### src/rtl/sobel_scan_ctrl_if.sv
// Bundles the controller's bus-side signals into one interface.
//   Pixel memory : mem_rd, mem_addr (out); mem_rdata (in, one cycle after mem_rd)
//   Detector     : z1..z6 window (out); z_out result (in, combinational from z1..z6)
//   Result stream: pix_data, pix_valid, pix_last (out); pix_ready (in)
// master = sobel_scan_ctrl, slave = memory/detector/writer side.
interface sobel_scan_ctrl_if #(
    parameter int ADDR_W = 18
);
    logic              mem_rd;
    logic [ADDR_W-1:0] mem_addr;
    logic [7:0]        mem_rdata;
    logic [7:0]        z1, z2, z3, z4, z5, z6;
    logic [7:0]        z_out;
    logic [7:0]        pix_data;
    logic              pix_valid;
    logic              pix_ready;
    logic              pix_last;

    modport master (
        output mem_rd, mem_addr, z1, z2, z3, z4, z5, z6, pix_data, pix_valid, pix_last,
        input  mem_rdata, z_out, pix_ready
    );

    modport slave (
        input  mem_rd, mem_addr, z1, z2, z3, z4, z5, z6, pix_data, pix_valid, pix_last,
        output mem_rdata, z_out, pix_ready
    );
endinterface

### src/rtl/sobel_scan_ctrl.sv
// Frame sequencer for the sobel3x3det datapath. Walks a ROWS x COLS image in a
// synchronous-read pixel memory, builds the six-pixel window for every interior
// pixel, captures the detector result and streams one pixel per position in
// raster order. Border pixels are emitted as 0.
// Ports:
//   clk   - system clock (rising edge)
//   reset - asynchronous active-low reset
//   start - begin a frame (sampled only in IDLE)
//   busy  - frame in progress
//   done  - one-cycle pulse after the last pixel handshake
//   bus   - memory / detector window / result stream (sobel_scan_ctrl_if.master)
//
// state    | meaning
// ---------+--------------------------------------------------------------
// IDLE     | waiting for start
// BORDER   | border pixel 0 presented, waiting for handshake
// PRIME    | four reads of cols 0,1 (rows r-1, r+1) at interior row entry
// FETCH_T  | read (r-1, c+1) on the bus
// FETCH_B  | read (r+1, c+1) on the bus
// SETTLE   | wait for bottom return + shift, then capture z_out
// OUT      | interior result presented, waiting for handshake
// DONE     | done pulse, back to IDLE
module sobel_scan_ctrl #(
    parameter int ROWS   = 436,
    parameter int COLS   = 576,
    parameter int ADDR_W = 18
) (
    input  logic               clk,
    input  logic               reset,
    input  logic               start,
    output logic               busy,
    output logic               done,
    sobel_scan_ctrl_if.master  bus
);
    localparam int RW = $clog2(ROWS);
    localparam int CW = $clog2(COLS);
    localparam logic [RW-1:0]     ROW_LAST = RW'(ROWS - 1);
    localparam logic [RW-1:0]     ROW_ONE  = RW'(1);
    localparam logic [CW-1:0]     COL_LAST = CW'(COLS - 1);
    localparam logic [CW-1:0]     COL_ONE  = CW'(1);
    localparam logic [ADDR_W-1:0] A_ONE    = ADDR_W'(1);
    localparam logic [ADDR_W-1:0] A_COLS   = ADDR_W'(COLS);

    typedef enum logic [2:0] {
        S_IDLE, S_BORDER, S_PRIME, S_FETCH_T, S_FETCH_B, S_SETTLE, S_OUT, S_DONE
    } state_t;

    state_t            r_state;
    logic [RW-1:0]     r_row;
    logic [CW-1:0]     r_col;
    logic [1:0]        r_pcnt;
    logic              r_mem_rd;
    logic              r_rd_top;
    logic [ADDR_W-1:0] r_mem_addr;
    logic              r_ret_top;
    logic              r_ret_bot;
    logic [7:0]        r_stage;
    logic [7:0]        r_z1, r_z2, r_z3, r_z4, r_z5, r_z6;
    logic [7:0]        r_pix_data;
    logic              r_pix_valid;
    logic              r_pix_last;
    logic              r_busy;
    logic              r_done;

    logic              w_hs;
    logic              w_last_col;
    logic              w_final;
    logic              w_nxt_border;
    logic              w_nxt_final;
    logic [RW-1:0]     w_nxt_row;
    logic [CW-1:0]     w_nxt_col;
    logic [ADDR_W-1:0] w_row_a, w_col_a, w_nxt_row_a, w_nxt_col_a;

    function automatic logic [ADDR_W-1:0] f_addr(input logic [ADDR_W-1:0] row,
                                                 input logic [ADDR_W-1:0] col);
        return row * A_COLS + col;
    endfunction

    always_comb begin
        w_hs         = r_pix_valid & bus.pix_ready;
        w_last_col   = (r_col == COL_LAST);
        w_final      = (r_row == ROW_LAST) && w_last_col;
        w_nxt_col    = w_last_col ? '0 : r_col + COL_ONE;
        w_nxt_row    = w_last_col ? r_row + ROW_ONE : r_row;
        w_nxt_border = (w_nxt_row == '0) || (w_nxt_row == ROW_LAST) ||
                       (w_nxt_col == '0) || (w_nxt_col == COL_LAST);
        w_nxt_final  = (w_nxt_row == ROW_LAST) && (w_nxt_col == COL_LAST);
        w_row_a      = ADDR_W'(r_row);
        w_col_a      = ADDR_W'(r_col);
        w_nxt_row_a  = ADDR_W'(w_nxt_row);
        w_nxt_col_a  = ADDR_W'(w_nxt_col);
    end

    always_ff @(posedge clk or negedge reset) begin
        if (!reset) begin
            r_state     <= S_IDLE;
            r_row       <= '0;
            r_col       <= '0;
            r_pcnt      <= '0;
            r_mem_rd    <= 1'b0;
            r_rd_top    <= 1'b0;
            r_mem_addr  <= '0;
            r_ret_top   <= 1'b0;
            r_ret_bot   <= 1'b0;
            r_stage     <= '0;
            r_z1        <= '0;
            r_z2        <= '0;
            r_z3        <= '0;
            r_z4        <= '0;
            r_z5        <= '0;
            r_z6        <= '0;
            r_pix_data  <= '0;
            r_pix_valid <= 1'b0;
            r_pix_last  <= 1'b0;
            r_busy      <= 1'b0;
            r_done      <= 1'b0;
        end else begin
            // Read data lands one cycle after the strobe; tag it top/bottom.
            r_ret_top <= r_mem_rd & r_rd_top;
            r_ret_bot <= r_mem_rd & ~r_rd_top;
            if (r_ret_top) begin
                r_stage <= bus.mem_rdata;
            end
            // The window only moves once both halves of a column are in hand.
            if (r_ret_bot) begin
                r_z1 <= r_z2;
                r_z2 <= r_z3;
                r_z3 <= r_stage;
                r_z4 <= r_z5;
                r_z5 <= r_z6;
                r_z6 <= bus.mem_rdata;
            end
            r_done   <= 1'b0;
            r_mem_rd <= 1'b0;

            case (r_state)
                S_IDLE: begin
                    if (start) begin
                        r_row       <= '0;
                        r_col       <= '0;
                        r_busy      <= 1'b1;
                        r_pix_data  <= '0;
                        r_pix_valid <= 1'b1;
                        r_pix_last  <= 1'b0;
                        r_state     <= S_BORDER;
                    end
                end
                S_BORDER, S_OUT: begin
                    if (w_hs) begin
                        if (w_final) begin
                            r_pix_valid <= 1'b0;
                            r_pix_last  <= 1'b0;
                            r_busy      <= 1'b0;
                            r_done      <= 1'b1;
                            r_state     <= S_DONE;
                        end else begin
                            r_row      <= w_nxt_row;
                            r_col      <= w_nxt_col;
                            r_pix_last <= w_nxt_final;
                            if (w_nxt_border) begin
                                r_pix_data  <= '0;
                                r_pix_valid <= 1'b1;
                                r_state     <= S_BORDER;
                            end else begin
                                r_pix_valid <= 1'b0;
                                r_mem_rd    <= 1'b1;
                                r_rd_top    <= 1'b1;
                                r_pcnt      <= '0;
                                if (w_nxt_col == COL_ONE) begin
                                    r_mem_addr <= f_addr(w_nxt_row_a - A_ONE, ADDR_W'(0));
                                    r_state    <= S_PRIME;
                                end else begin
                                    r_mem_addr <= f_addr(w_nxt_row_a - A_ONE, w_nxt_col_a + A_ONE);
                                    r_state    <= S_FETCH_T;
                                end
                            end
                        end
                    end
                end
                S_PRIME: begin
                    // Prime order: top c0, bottom c0, top c1, bottom c1.
                    r_mem_rd <= 1'b1;
                    if (r_pcnt == 2'd3) begin
                        r_rd_top   <= 1'b1;
                        r_mem_addr <= f_addr(w_row_a - A_ONE, w_col_a + A_ONE);
                        r_state    <= S_FETCH_T;
                    end else begin
                        r_pcnt     <= r_pcnt + 2'd1;
                        r_rd_top   <= r_pcnt[0];
                        r_mem_addr <= f_addr(r_pcnt[0] ? w_row_a - A_ONE : w_row_a + A_ONE,
                                             (r_pcnt == 2'd0) ? ADDR_W'(0) : A_ONE);
                    end
                end
                S_FETCH_T: begin
                    r_mem_rd   <= 1'b1;
                    r_rd_top   <= 1'b0;
                    r_mem_addr <= f_addr(w_row_a + A_ONE, w_col_a + A_ONE);
                    r_state    <= S_FETCH_B;
                end
                S_FETCH_B: begin
                    r_state <= S_SETTLE;
                end
                S_SETTLE: begin
                    // First cycle the bottom datum is still arriving; capture on the next.
                    if (!r_ret_bot) begin
                        r_pix_data  <= bus.z_out;
                        r_pix_valid <= 1'b1;
                        r_state     <= S_OUT;
                    end
                end
                S_DONE: begin
                    r_state <= S_IDLE;
                end
                default: begin
                    r_state <= S_IDLE;
                end
            endcase
        end
    end

    assign bus.mem_rd    = r_mem_rd;
    assign bus.mem_addr  = r_mem_addr;
    assign bus.z1        = r_z1;
    assign bus.z2        = r_z2;
    assign bus.z3        = r_z3;
    assign bus.z4        = r_z4;
    assign bus.z5        = r_z5;
    assign bus.z6        = r_z6;
    assign bus.pix_data  = r_pix_data;
    assign bus.pix_valid = r_pix_valid;
    assign bus.pix_last  = r_pix_last;
    assign busy          = r_busy;
    assign done          = r_done;
endmodule

### src/flat_wrapper.sv
// flat-port wrapper written by rule: the top's interface ports become plain ports
module sobel_scan_ctrl_flat 
#(
    parameter int ROWS   = 436,
    parameter int COLS   = 576,
    parameter int ADDR_W = 18
)
  (clk, reset, start, busy, done, bus_mem_rd, bus_mem_addr, bus_z1, bus_z2, bus_z3, bus_z4, bus_z5, bus_z6, bus_pix_data, bus_pix_valid, bus_pix_last, bus_mem_rdata, bus_z_out, bus_pix_ready);
  sobel_scan_ctrl_if #(.ADDR_W(ADDR_W)) bus_i ();
  input  logic clk;
  input  logic reset;
  input  logic start;
  output logic busy;
  output logic done;
  output wire logic [$bits(bus_i.mem_rd)-1:0] bus_mem_rd;
  output wire logic [$bits(bus_i.mem_addr)-1:0] bus_mem_addr;
  output wire logic [$bits(bus_i.z1)-1:0] bus_z1;
  output wire logic [$bits(bus_i.z2)-1:0] bus_z2;
  output wire logic [$bits(bus_i.z3)-1:0] bus_z3;
  output wire logic [$bits(bus_i.z4)-1:0] bus_z4;
  output wire logic [$bits(bus_i.z5)-1:0] bus_z5;
  output wire logic [$bits(bus_i.z6)-1:0] bus_z6;
  output wire logic [$bits(bus_i.pix_data)-1:0] bus_pix_data;
  output wire logic [$bits(bus_i.pix_valid)-1:0] bus_pix_valid;
  output wire logic [$bits(bus_i.pix_last)-1:0] bus_pix_last;
  input wire logic [$bits(bus_i.mem_rdata)-1:0] bus_mem_rdata;
  input wire logic [$bits(bus_i.z_out)-1:0] bus_z_out;
  input wire logic [$bits(bus_i.pix_ready)-1:0] bus_pix_ready;
  assign bus_mem_rd = bus_i.mem_rd;
  assign bus_mem_addr = bus_i.mem_addr;
  assign bus_z1 = bus_i.z1;
  assign bus_z2 = bus_i.z2;
  assign bus_z3 = bus_i.z3;
  assign bus_z4 = bus_i.z4;
  assign bus_z5 = bus_i.z5;
  assign bus_z6 = bus_i.z6;
  assign bus_pix_data = bus_i.pix_data;
  assign bus_pix_valid = bus_i.pix_valid;
  assign bus_pix_last = bus_i.pix_last;
  assign bus_i.mem_rdata = bus_mem_rdata;
  assign bus_i.z_out = bus_z_out;
  assign bus_i.pix_ready = bus_pix_ready;
  sobel_scan_ctrl #(.ROWS(ROWS), .COLS(COLS), .ADDR_W(ADDR_W)) u_core (.clk(clk), .reset(reset), .start(start), .busy(busy), .done(done), .bus(bus_i));
endmodule
### config.mk
export PLATFORM = ihp-sg13g2
export DESIGN_NAME = sobel_scan_ctrl_flat
export DESIGN_NICKNAME = d
export VERILOG_FILES = /design/src/rtl/sobel_scan_ctrl_if.sv /design/src/rtl/sobel_scan_ctrl.sv /design/src/flat_wrapper.sv
export SDC_FILE = /design/constraint.sdc
export NUM_CORES = 1
export LEC_CHECK = 0
export ABC_AREA = 1
export BUFFER_PORTS_ARGS = -buffer_cell sg13g2_buf_4
export CAP_MARGIN = 5
export CORE_MARGIN = 20
export CORE_UTILIZATION = 54
export DETAILED_ROUTE_END_ITERATION = 10
export PLACE_DENSITY = 0.79
export SYNTH_ARGS = -nofsm -noshare
export SYNTH_HDL_FRONTEND = slang
export SYNTH_SLANG_ARGS = --single-unit
### constraint.sdc
create_clock -name clk -period 2.5 [get_ports clk]
set_input_delay 0.25 -clock clk [delete_from_list [all_inputs] [get_ports clk]]
set_output_delay 0.25 -clock clk [all_outputs]
set_load 0.1 [all_outputs]
==> results of run 1 <==
cells by family (layout without fill, tap and decap cells):
group | after synthesis | in the layout | synth area share, %
xor+xnor | 76 | 76 | 8.08
compound gates | 175 | 175 | 12.4
simple gates | 407 | 407 | 24.7
flops | 114 | 114 | 40.9
mux | 47 | 47 | 6.24
buf+inv | 159 | 569 | 7.69
worst max-delay path, delay by kind of cell (launching register included):
family | cells | cell delay [ns]
AND/OR/NAND/NOR | 19 | 1.64
buffers and inverters | 6 | 0.52
XOR/XNOR | 2 | 0.27
flip-flops | 1 | 0.19
AO/OA/AOI/OAI | 1 | 0.10
cell usage in the layout, fill, tap and decap left out, types with 5 or more instances in the layout:
cell type and n:
nand2_2 37, xor2_1 19, nor2b_1 11, nand3b_1 6, dfrbpq_1 112, and2_1 7
a22oi_1 15, nor3_1 9, inv_1 130, a21o_1 11, nand4_1 12, nor2b_2 5
nand2b_1 21, nor2_1 86, mux2_1 47, xnor2_1 57, nand3_1 44, inv_2 12
buf_1 252, a21oi_2 6, o21ai_1 82, buf_2 19, nand2_1 147, buf_8 39
nor2_2 14, a21oi_1 57, buf_16 16, buf_4 100
sequential cells by signal, indices dropped and copies added, names as in the netlist:
register              count
u_core.bus.mem_addr      18
u_core.bus.z1             8
u_core.bus.pix_last       1
u_core.r_col             10
u_core.r_row              9
u_core.bus.z2             8
u_core.bus.z4             8
u_core.done               1
u_core.bus.z6             8
u_core.bus.z5             8
u_core.r_rd_top           1
u_core.bus.z3             8
u_core.r_state            3
u_core.r_stage            8
u_core.r_ret_bot          1
u_core.bus.mem_rd         1
u_core.r_ret_top          1
u_core.bus.pix_data       8
u_core.bus.pix_valid      1
u_core.r_pcnt             2
u_core.busy               1
synth_stat cells (all sizes together):
library cell  instances  area (um2)
nand2               184        1420
inv                 129         724
dfrbpq              114        5580
nor2                100         758
o21ai                82         744
a21oi                63         588
xnor2                57         827
mux2                 47         853
nand3                44         399
buf                  30         327
nand2b               22         205
xor2                 19         276
nor2b                16         156
a22oi                15         163
a21o                 12         152
nand4                12         131
nor3                 11         114
and2                  7        63.5
nand3b                6        76.2
a221oi                3        43.5
nor4                  3        32.7
or2                   2        18.1
per-layer routing:
metal / up-vias / wire, um / global-route usage, % / part of all wire, %
Metal1: 4067 / - / - / -
Metal2: 3838 / 18800 / 31.6 / 53
Metal3: 389 / 14100 / 17.0 / 40
Metal4: 5 / 2560 / 0.542 / 7.2
Metal5: - / 24 / 0 / 0.068
final cells by class:
cell class / instances / area, um2
clock buffers: 49 / 1500
fillers: 1037 / 6010
inverters: 129 / 729
multi-input cells: 705 / 7130
flip-flops and latches: 114 / 5590
clock inverters: 14 / 76.2
repair buffers: 377 / 3590
stage by stage:
stage	instance area (um2)	std cells	setup TNS [ns]	setup slack [ns]	util [%]
2_1_floorplan	13700	978	-0.338	-0.169	-
3_3_place_gp	16500	1279	-0.0856	-0.0433	67.1
3_5_place_dp	16500	1279	-0.371	-0.167	67.1
4_1_cts	18400	1385	-0.615	-0.152	74.9
5_1_grt	18600	1388	-5.84	-0.579	75.6
6_report	18600	1388	-1.23	-0.347	75.6
final timing paths:
path                                                        to  depth (start not counted)                   startpoint  slack (ns)
setup / recovery           u_core.bus.mem_addr[16]$_DFFE_PN0P_                         28  u_core.r_col[0]$_DFFE_PN0P_       -0.35
hold reg to reg                     u_core.r_ret_bot$_DFF_PN0_                          1  u_core.r_rd_top$_DFFE_PN0P_        0.27
max in group asynchronous         u_core.bus.z4[4]$_DFFE_PN0P_                          4                        reset        1.65
hold / removal              u_core.bus.pix_data[7]$_DFFE_PN0P_                          3                 bus_z_out[7]        0.06
min in group asynchronous         u_core.bus.z1[2]$_DFFE_PN0P_                          2                        reset        0.24
setup reg to reg           u_core.bus.mem_addr[16]$_DFFE_PN0P_                         28  u_core.r_col[0]$_DFFE_PN0P_       -0.35
repair_timing:
item	in CTS	in global routing
setup endpoints to repair	3	33
resized for setup	7	36
pin swaps	14	33
setup buffers	44	20
==> impl_metrics.tcl, run 1 <==
set metrics [dict create \
    crit_required_ns 2.73 \
    finalCritPeriodShare_pct 114 \
    finalMaxSlewViolations 0 \
    antenna_found_initial 0 \
    slew_headroom_pct 87.3 \
    initial_core_util_pct 55.5 \
    cts.htree.levels 5 \
    antenna_cells 0 \
    dr.pass1.iters 4 \
    taps 0 \
    grt_usage_pct 11.8 \
    ctsHoldBuffers 0 \
    worst_path_largest_cell_delay_ns 0.19 \
    postRouteAntennaNets 0 \
    hold_class "in2reg" \
    core_area_um2 24600 \
    synth_nets 998 \
    synthCells 978 \
    finalHoldViolCount 0 \
    crit_type "reg2reg" \
    violations "fanout limit, setup timing" \
    drv_fanout 1 \
    synth_cell_types 34 \
    synth_seq_area_share_pct 40.9 \
    grt_pass1_wl_um 54000 \
    arrival_ns 3.08 \
    setup_slack_ns -0.347 \
    route.detailed.drc 0 \
    dr.first_iter.drc_count 516 \
    post_drt_wl_per_cell_um 25.5 \
    grt_max_degree 17 \
    maxCapViolations 0 \
    numPortBuffers 98 \
    fmax_mhz 351 \
    cts_made_buffers 49 \
    tightestPinTransition_ns 0.319 \
    cts.sinks 114 \
    area_delta_synth_final_pct 36.3 \
    fin_nets 1396 \
    cp_slowest_cell "dfrbpq_2" \
    root_buffer "buf_8" \
    clock_skew_ns 0.00898 \
    finalSetupViolations 12 \
    dp_hpwl_um 25700 \
    fin_crit_ns 2.85 \
    ys_seq_elements 114 \
    die_h_um 199 \
    place.gp.congestion 0.498 \
    status "complete, but fails checks" \
    die_w_um 199 \
    clk_latency_ns 0.37 \
    num_vias 8299 \
    yosys_warnings 1 \
    rsz0062_at_grt "yes" \
    die_area_um2 39600 \
    crit_top_cell "nand2_2" \
    cts_tree "done" \
    crit_fanout 5 \
    row_count 41 \
    start_kind "flop" \
    viasPerCell 5.98 \
    clockBufferDepth 3 \
    drive_above_1_share_pct 18.4 \
    synth_area_um2 13700 \
    grt.overflow.total 0 \
    drt_wl_total_um 35500 \
    clk_pin_slew_ns 0.02 \
    hold-worst-slack_ns 0.0570 \
    syn_avg_cell_area_um2 14.0 \
    cp-end-kind "flop" \
    num_io_pins 99 \
    grt_pass1_vias 7910 \
]
Power of run 1 is not shown: default switching activity piles up to over one toggle a cycle in this logic, so the estimate is an artifact.
==> run 2: changes to the inputs <==
Settings changed: CORE_ASPECT_RATIO set to 1.25, PLACE_DENSITY 0.79 to 0.9.
==> run 2 against run 1 <==
  * The flow still finishes with violations (fanout limit, setup timing)
  * Critical path depth is 2 lower
  * Critical path type unchanged
  * Largest cell class unchanged
  * Critical endpoint is now u_core.bus.mem_addr[17]$_DFFE_PN0P_
  * Die area is 0.20% higher
  * Maximum frequency is 8.8% lower
  * Utilization is 2.0 points higher
  * Count of clock-buffer cells in the layout stayed put
==> impl_metrics.tcl, run 2 (same netlist as run 1, synthesis figures left out) <==
set metrics [dict create \
    maxCapViolations 0 \
    row_count 46 \
    final_common_cell "buf_1" \
    antenna_found_initial 0 \
    die_w_um 182 \
    dr.pass1.iters 5 \
    grt_pass1_wl_um 63800 \
    dp_hpwl_um 25700 \
    fin_util_pct 77.6 \
    grt_usage_pct 14.3 \
    reg2reg_slack_ns -0.62 \
    core_area_um2 24700 \
    start_kind "flop" \
    numPortBuffers 98 \
    die_area_um2 39700 \
    finalSetupViolations 24 \
    drt_wl_total_um 49700 \
    dr.first_iter.drc_count 1204 \
    initial_core_util_pct 55.3 \
    taps 0 \
    antenna_cells 0 \
    clk_pin_slew_ns 0.03 \
    mostFrequentLayoutCells "279 x buf_1, 133 x nand2_1, 126 x inv_1" \
    cts.sinks 114 \
    grt.overflow.total 0 \
    post_drt_wl_per_cell_um 34.8 \
    crit_type "reg2reg" \
    postRouteAntennaNets 0 \
    slew_headroom_pct 85.9 \
    drv_fanout 1 \
    largest_reg_flops 18 \
    postLayoutCellArea_um2 19200 \
    cp-end-kind "flop" \
    route.detailed.drc 0 \
    num_io_pins 99 \
    arrival_ns 3.38 \
    dp_slack_ns -0.200 \
    place.gp.congestion 0.545 \
    fmax_mhz 320 \
    rsz0062_at_grt "yes" \
    cts_tree "done" \
    grt_max_degree 17 \
    crit_required_ns 2.76 \
    status "complete, but fails checks" \
    grt_pass1_vias 8563 \
    root_buffer "buf_8" \
    viasPerCell 7.17 \
    fin_nets 1437 \
    finalCritPeriodShare_pct 125 \
    n_fill_cell 817 \
    num_vias 10200 \
    clockBufferDepth 3 \
    area_delta_synth_final_pct 40.4 \
    die_h_um 218 \
    clock_skew_ns 0.0147 \
    crit_fanout 5 \
    finalHoldViolCount 0 \
    tightestPinTransition_ns 0.354 \
    setup_slack_ns -0.621 \
    violations "fanout limit, setup timing" \
    dp_cells 1280 \
    cts.htree.levels 5 \
    fin_crit_ns 3.12 \
    drive_above_1_share_pct 21.3 \
    worstHoldStart "bus_z_out[2]" \
    finalMaxSlewViolations 0 \
    final_cells 1429 \
    clk_latency_ns 0.38 \
    placed_area_um2 16500 \
    hold_class "in2reg" \
    regToRegStartpoint "u_core.r_col[3]$_DFFE_PN0P_" \
    startpoint "u_core.r_col[3]$_DFFE_PN0P_" \
    cts_made_buffers 49 \
]
==> run 2: worst max-delay path, cell delays in order, from the launching register on <==
cell and delay, ns:
dfrbpq_1 0.22, inv_2 0.08, nor3_2 0.18, nand2_2 0.14, buf_1 0.11, inv_2 0.04, nand3_1 0.13, nor2_2 0.12
xnor2_1 0.22, buf_2 0.15, xor2_1 0.15, nand2_1 0.11, nand2_1 0.11, nand2_2 0.07, nand2_2 0.04, nand3_1 0.11
nor2b_1 0.09, inv_1 0.07, nor2_1 0.11, inv_1 0.10, nor2_2 0.11, nand2_2 0.08, a21oi_1 0.08, nand3b_1 0.09
nand2_1 0.07, nor2_1 0.13, a21oi_2 0.09
==> run 2: area by class of cell <==
cell class | instances | area, um2 | area share (%)
clock buffer | 49 | 1500 | 7.84
multi-input combinational | 705 | 7260 | 37.9
clock inverter | 14 | 76.2 | 0.397
inverter | 129 | 744 | 3.88
timing repair buffer | 418 | 4000 | 20.9
sequential | 114 | 5590 | 29.1
==> run 2: through the flow <==
| step | hold slack (ns) | TNS (ns) |
|---|---|---|
| after floorplan | 0.240 | -0.338 |
| after global placement | 0.250 | -0.159 |
| after detailed placement | 0.265 | -0.797 |
| after CTS | 0.0440 | -0.538 |
| after global routing | 0.0543 | -8.36 |
| final | 0.0546 | -5.11 |
==> run 2: final timing paths <==
| check | endpoint | depth (start not counted) |
|---|---|---|
| max | u_core.bus.mem_addr[17]$_DFFE_PN0P_ | 26 |
| min | u_core.bus.pix_data[2]$_DFFE_PN0P_ | 3 |
| max reg2reg | u_core.bus.mem_addr[17]$_DFFE_PN0P_ | 26 |
| min reg2reg | u_core.bus.pix_data[2]$_DFFE_PN0P_ | 2 |
| max in group asynchronous | u_core.bus.z1[3]$_DFFE_PN0P_ | 4 |
| min in group asynchronous | u_core.bus.z6[6]$_DFFE_PN0P_ | 1 |
==> run 2: routing by layer <==
| layer | track usage (%) | up-vias | wire [um] |
|---|---|---|---|
| Metal5 | 0 | - | 257 |
| Metal2 | 37.9 | 4654 | 21100 |
| Metal3 | 17.4 | 1340 | 17100 |
| Metal1 | - | 4167 | - |
| Metal4 | 4.83 | 79 | 11300 |
==> run 2: timing repair <==
item | 4_1_cts | 5_1_grt
hold buffers | 0 | 1
hold endpoints to repair | 0 | 1
gates cloned | 0 | 0
pin swaps | 24 | 50
endpoints found under the setup margin | 20 | 28
setup buffers | 38 | 65
gates resized for setup | 33 | 69
Power of run 2 is left out for the same reason.
==> run 3: changes to the inputs <==
Settings changed: ABC_AREA 1 to 0, CORE_UTILIZATION 54 to 55.
==> run 3 against run 2 <==
  * The run still ends with fanout limit, setup timing unresolved
  * First-iteration DRC count up 53%
  * Die area grew 15%
  * Sequential cell count unchanged
  * Worst setup slack better by 0.38 ns
  * Area after synthesis grew 21%
  * Clock skew rose by 0.0091 ns
  * Register-to-register slack better by 0.38 ns
  * Non-clock buffer count shrank 85
  * Critical path depth is 11 lower
  * Final cell count grew 2.2%
  * Wire length is 17% higher
  * Sequential share of layout area shrank 1.7 points
==> impl_metrics.tcl, run 3 <==
set metrics [dict create \
    postRouteAntennaNets 0 \
    cp-end-kind "flop" \
    finalCritPeriodShare_pct 110 \
    grt_pass1_wl_um 75500 \
    multiInputGateArea_um2 9770 \
    dr.pass1.iters 5 \
    cts_tree "done" \
    taps 0 \
    finalHoldViolCount 0 \
    vdd_drop_max_v 0.00623 \
    final_common_cell "buf_1" \
    crit_type "reg2reg" \
    crit_fanout 7 \
    p_switching_uw 957 \
    clk_pin_slew_ns 0.03 \
    area_delta_synth_final_pct 23.9 \
    dp_hpwl_um 32900 \
    fin_nets 1468 \
    p_leak_uw 0.751 \
    ys_top_cells_by_area "dfrbpq_1 34%, mux2_1 8.0%, o21ai_1 7.4%, xnor2_1 7.0%, nand2_1 5.7%" \
    ys_seq_elements 114 \
    synth_seq_area_share_pct 33.9 \
    p_int_uw 4370 \
    synthCells 1181 \
    syn_avg_cell_area_um2 14.0 \
    fmax_mhz 364 \
    maxCapViolations 0 \
    grt_max_degree 17 \
    violations "fanout limit, setup timing" \
    mostFrequentLayoutCells "188 x buf_1, 134 x o21ai_1, 125 x nand2_1" \
    cts_made_buffers 49 \
    clock_power_share_pct 53.1 \
    synth_area_um2 16500 \
    n_fill_cell 1127 \
    clk_latency_ns 0.38 \
    grt_usage_pct 14.6 \
    setup_slack_ns -0.245 \
    comb_power_share_pct 1.1 \
    synth_cell_types 32 \
    die_area_um2 45500 \
    synth_top_area_cell "dfrbpq_1" \
    slew_headroom_pct 80.3 \
    synthTopCellsByCount "134 x o21ai_1, 129 x nand2_1, 114 x dfrbpq_1, 93 x a21oi_1, 93 x nor2_1" \
    numPortBuffers 98 \
    place.gp.congestion 0.597 \
    synth_top_cell_area_share_pct 33.9 \
    p_sw_share_pct 18.0 \
    grt_pass1_vias 9926 \
    row_count 50 \
    start_kind "flop" \
    cts.sinks 114 \
    powerDensity_nw_per_um2 261 \
    rsz0062_at_grt "yes" \
    dr.first_iter.drc_count 1837 \
    cts.htree.levels 5 \
    seqCellArea_um2 5600 \
    viasPerCell 8.11 \
    yosys_warnings 1 \
    crit_required_ns 2.74 \
    arrival_ns 2.99 \
    drive_above_1_share_pct 16.2 \
    num_io_pins 99 \
    largest_reg_flops 18 \
    num_vias 11800 \
    drv_fanout 1 \
    ctsHoldBuffers 0 \
    clockBufferDepth 3 \
    antenna_cells 0 \
    hold_class "in2reg" \
    antenna_found_initial 0 \
    synth_nets 1201 \
    core_area_um2 29200 \
    hold-worst-slack_ns 0.0664 \
    finalSetupViolations 29 \
    initial_core_util_pct 56.5 \
    fin_total_pwr_uw 5330 \
    post_drt_wl_per_cell_um 39.7 \
    finalMaxSlewViolations 0 \
    clock_skew_ns 0.0237 \
    synth_most_common_cell "o21ai_1" \
    die_w_um 195 \
    fin_crit_ns 2.74 \
    route.detailed.drc 0 \
    tightestPinTransition_ns 0.493 \
    grt.overflow.total 0 \
    root_buffer "buf_8" \
    drt_wl_total_um 57900 \
    seqPwrFrac_pct 45.8 \
    dp_slack_ns -0.0327 \
    status "complete, but fails checks" \
    die_h_um 234 \
    synth_ff_type "dfrbpq_1" \
]
==> run 3: changes by cell type after synthesis, sizes merged, moves of 31 or more <==
cell   previous run  this run
inv             129        31
o21ai            82       134
a21oi            63        94
nand2           184       129
buf              30       117
==> run 3: path summary, 6_finish.rpt <==
check                                             from  slack, ns                             endpoint  cells past startpoint
setup / recovery           u_core.r_col[0]$_DFFE_PN0P_      -0.24  u_core.bus.mem_addr[15]$_DFFE_PN0P_                     15
hold / removal                            bus_z_out[7]       0.07   u_core.bus.pix_data[7]$_DFFE_PN0P_                      3
setup reg to reg           u_core.r_col[0]$_DFFE_PN0P_      -0.24  u_core.bus.mem_addr[15]$_DFFE_PN0P_                     15
hold reg to reg            u_core.r_row[8]$_DFFE_PN0P_       0.31          u_core.r_row[8]$_DFFE_PN0P_                      1
max in group asynchronous                        reset       1.48   u_core.bus.mem_addr[2]$_DFFE_PN0P_                      4
min in group asynchronous                        reset       0.11  u_core.bus.mem_addr[16]$_DFFE_PN0P_                      1
==> run 3: stage by stage <==
| stage | instances | TNS [ns] | instance area (um2) | util [%] |
|---|---|---|---|---|
| final | 1460 | -3.60 | 20400 | 70.0 |
| after global routing | 1460 | -5.30 | 20400 | 70.0 |
| after CTS | 1413 | -0.0178 | 19800 | 67.9 |
| after detailed placement | 1343 | -0.0428 | 18200 | 62.3 |
| after global placement | 1343 | 0 | 18200 | 62.3 |
| after floorplan | 1181 | 0 | 16500 | - |
==> run 3: worst max-delay path: stages (launching register included) <==
cell	delay, ns
dfrbpq_2	0.23
nand4_1	0.21
nor4_2	0.22
buf_4	0.17
buf_2	0.11
or4_1	0.12
and3_1	0.15
or2_1	0.14
mux2_1	0.19
a22oi_1	0.18
nor4_2	0.09
buf_4	0.11
a221oi_1	0.24
a221oi_1	0.15
or4_1	0.25
nand3_1	0.05
==> run 3: final cells by class <==
| class | instances | share of cell area [%] |
|---|---|---|
| Sequential cell | 114 | 27.4 |
| Inverter | 31 | 0.843 |
| Timing Repair Buffer | 333 | 16.2 |
| Multi-Input combinational cell | 919 | 47.8 |
| Clock buffer | 49 | 7.36 |
| Clock inverter | 14 | 0.373 |
==> run 3: metal layers <==
layer | vias up | track usage, % | wire, um
Metal5 | - | 0 | 605
Metal4 | 146 | 3.85 | 12200
Metal3 | 1524 | 19.6 | 21500
Metal2 | 5412 | 37.8 | 23600
Metal1 | 4758 | - | -
==> run 3: what timing repair did <==
item                       CTS  global route
pin swaps                    5            46
setup buffers                7            47
gates resized for setup      3            70
setup endpoints to repair   11            34
==> run 3: power by group through the flow <==
stage	clock network (uW)	logic (uW)	registers (uW)
5_1_grt	2890	63.0	2440
4_1_cts	2750	56.2	2440
3_3_place_gp	0	50.5	2460
6_report	2830	60.7	2440
3_5_place_dp	0	53.2	2460
2_1_floorplan	0	3.55	2460
==> run 3: logic make-up (layout without fill, tap and decap cells) <==
logic type,count (synthesis),in the layout,synth area share (%)
buffers and inverters,148,427,7.64
AND/OR/NAND/NOR,448,448,23.6
multiplexers,73,73,8.03
XOR/XNOR,100,100,8.80
AO/OA/AOI/OAI,298,298,18.0
flip-flops,114,114,33.9
Power figures use the tool's default switching activity.
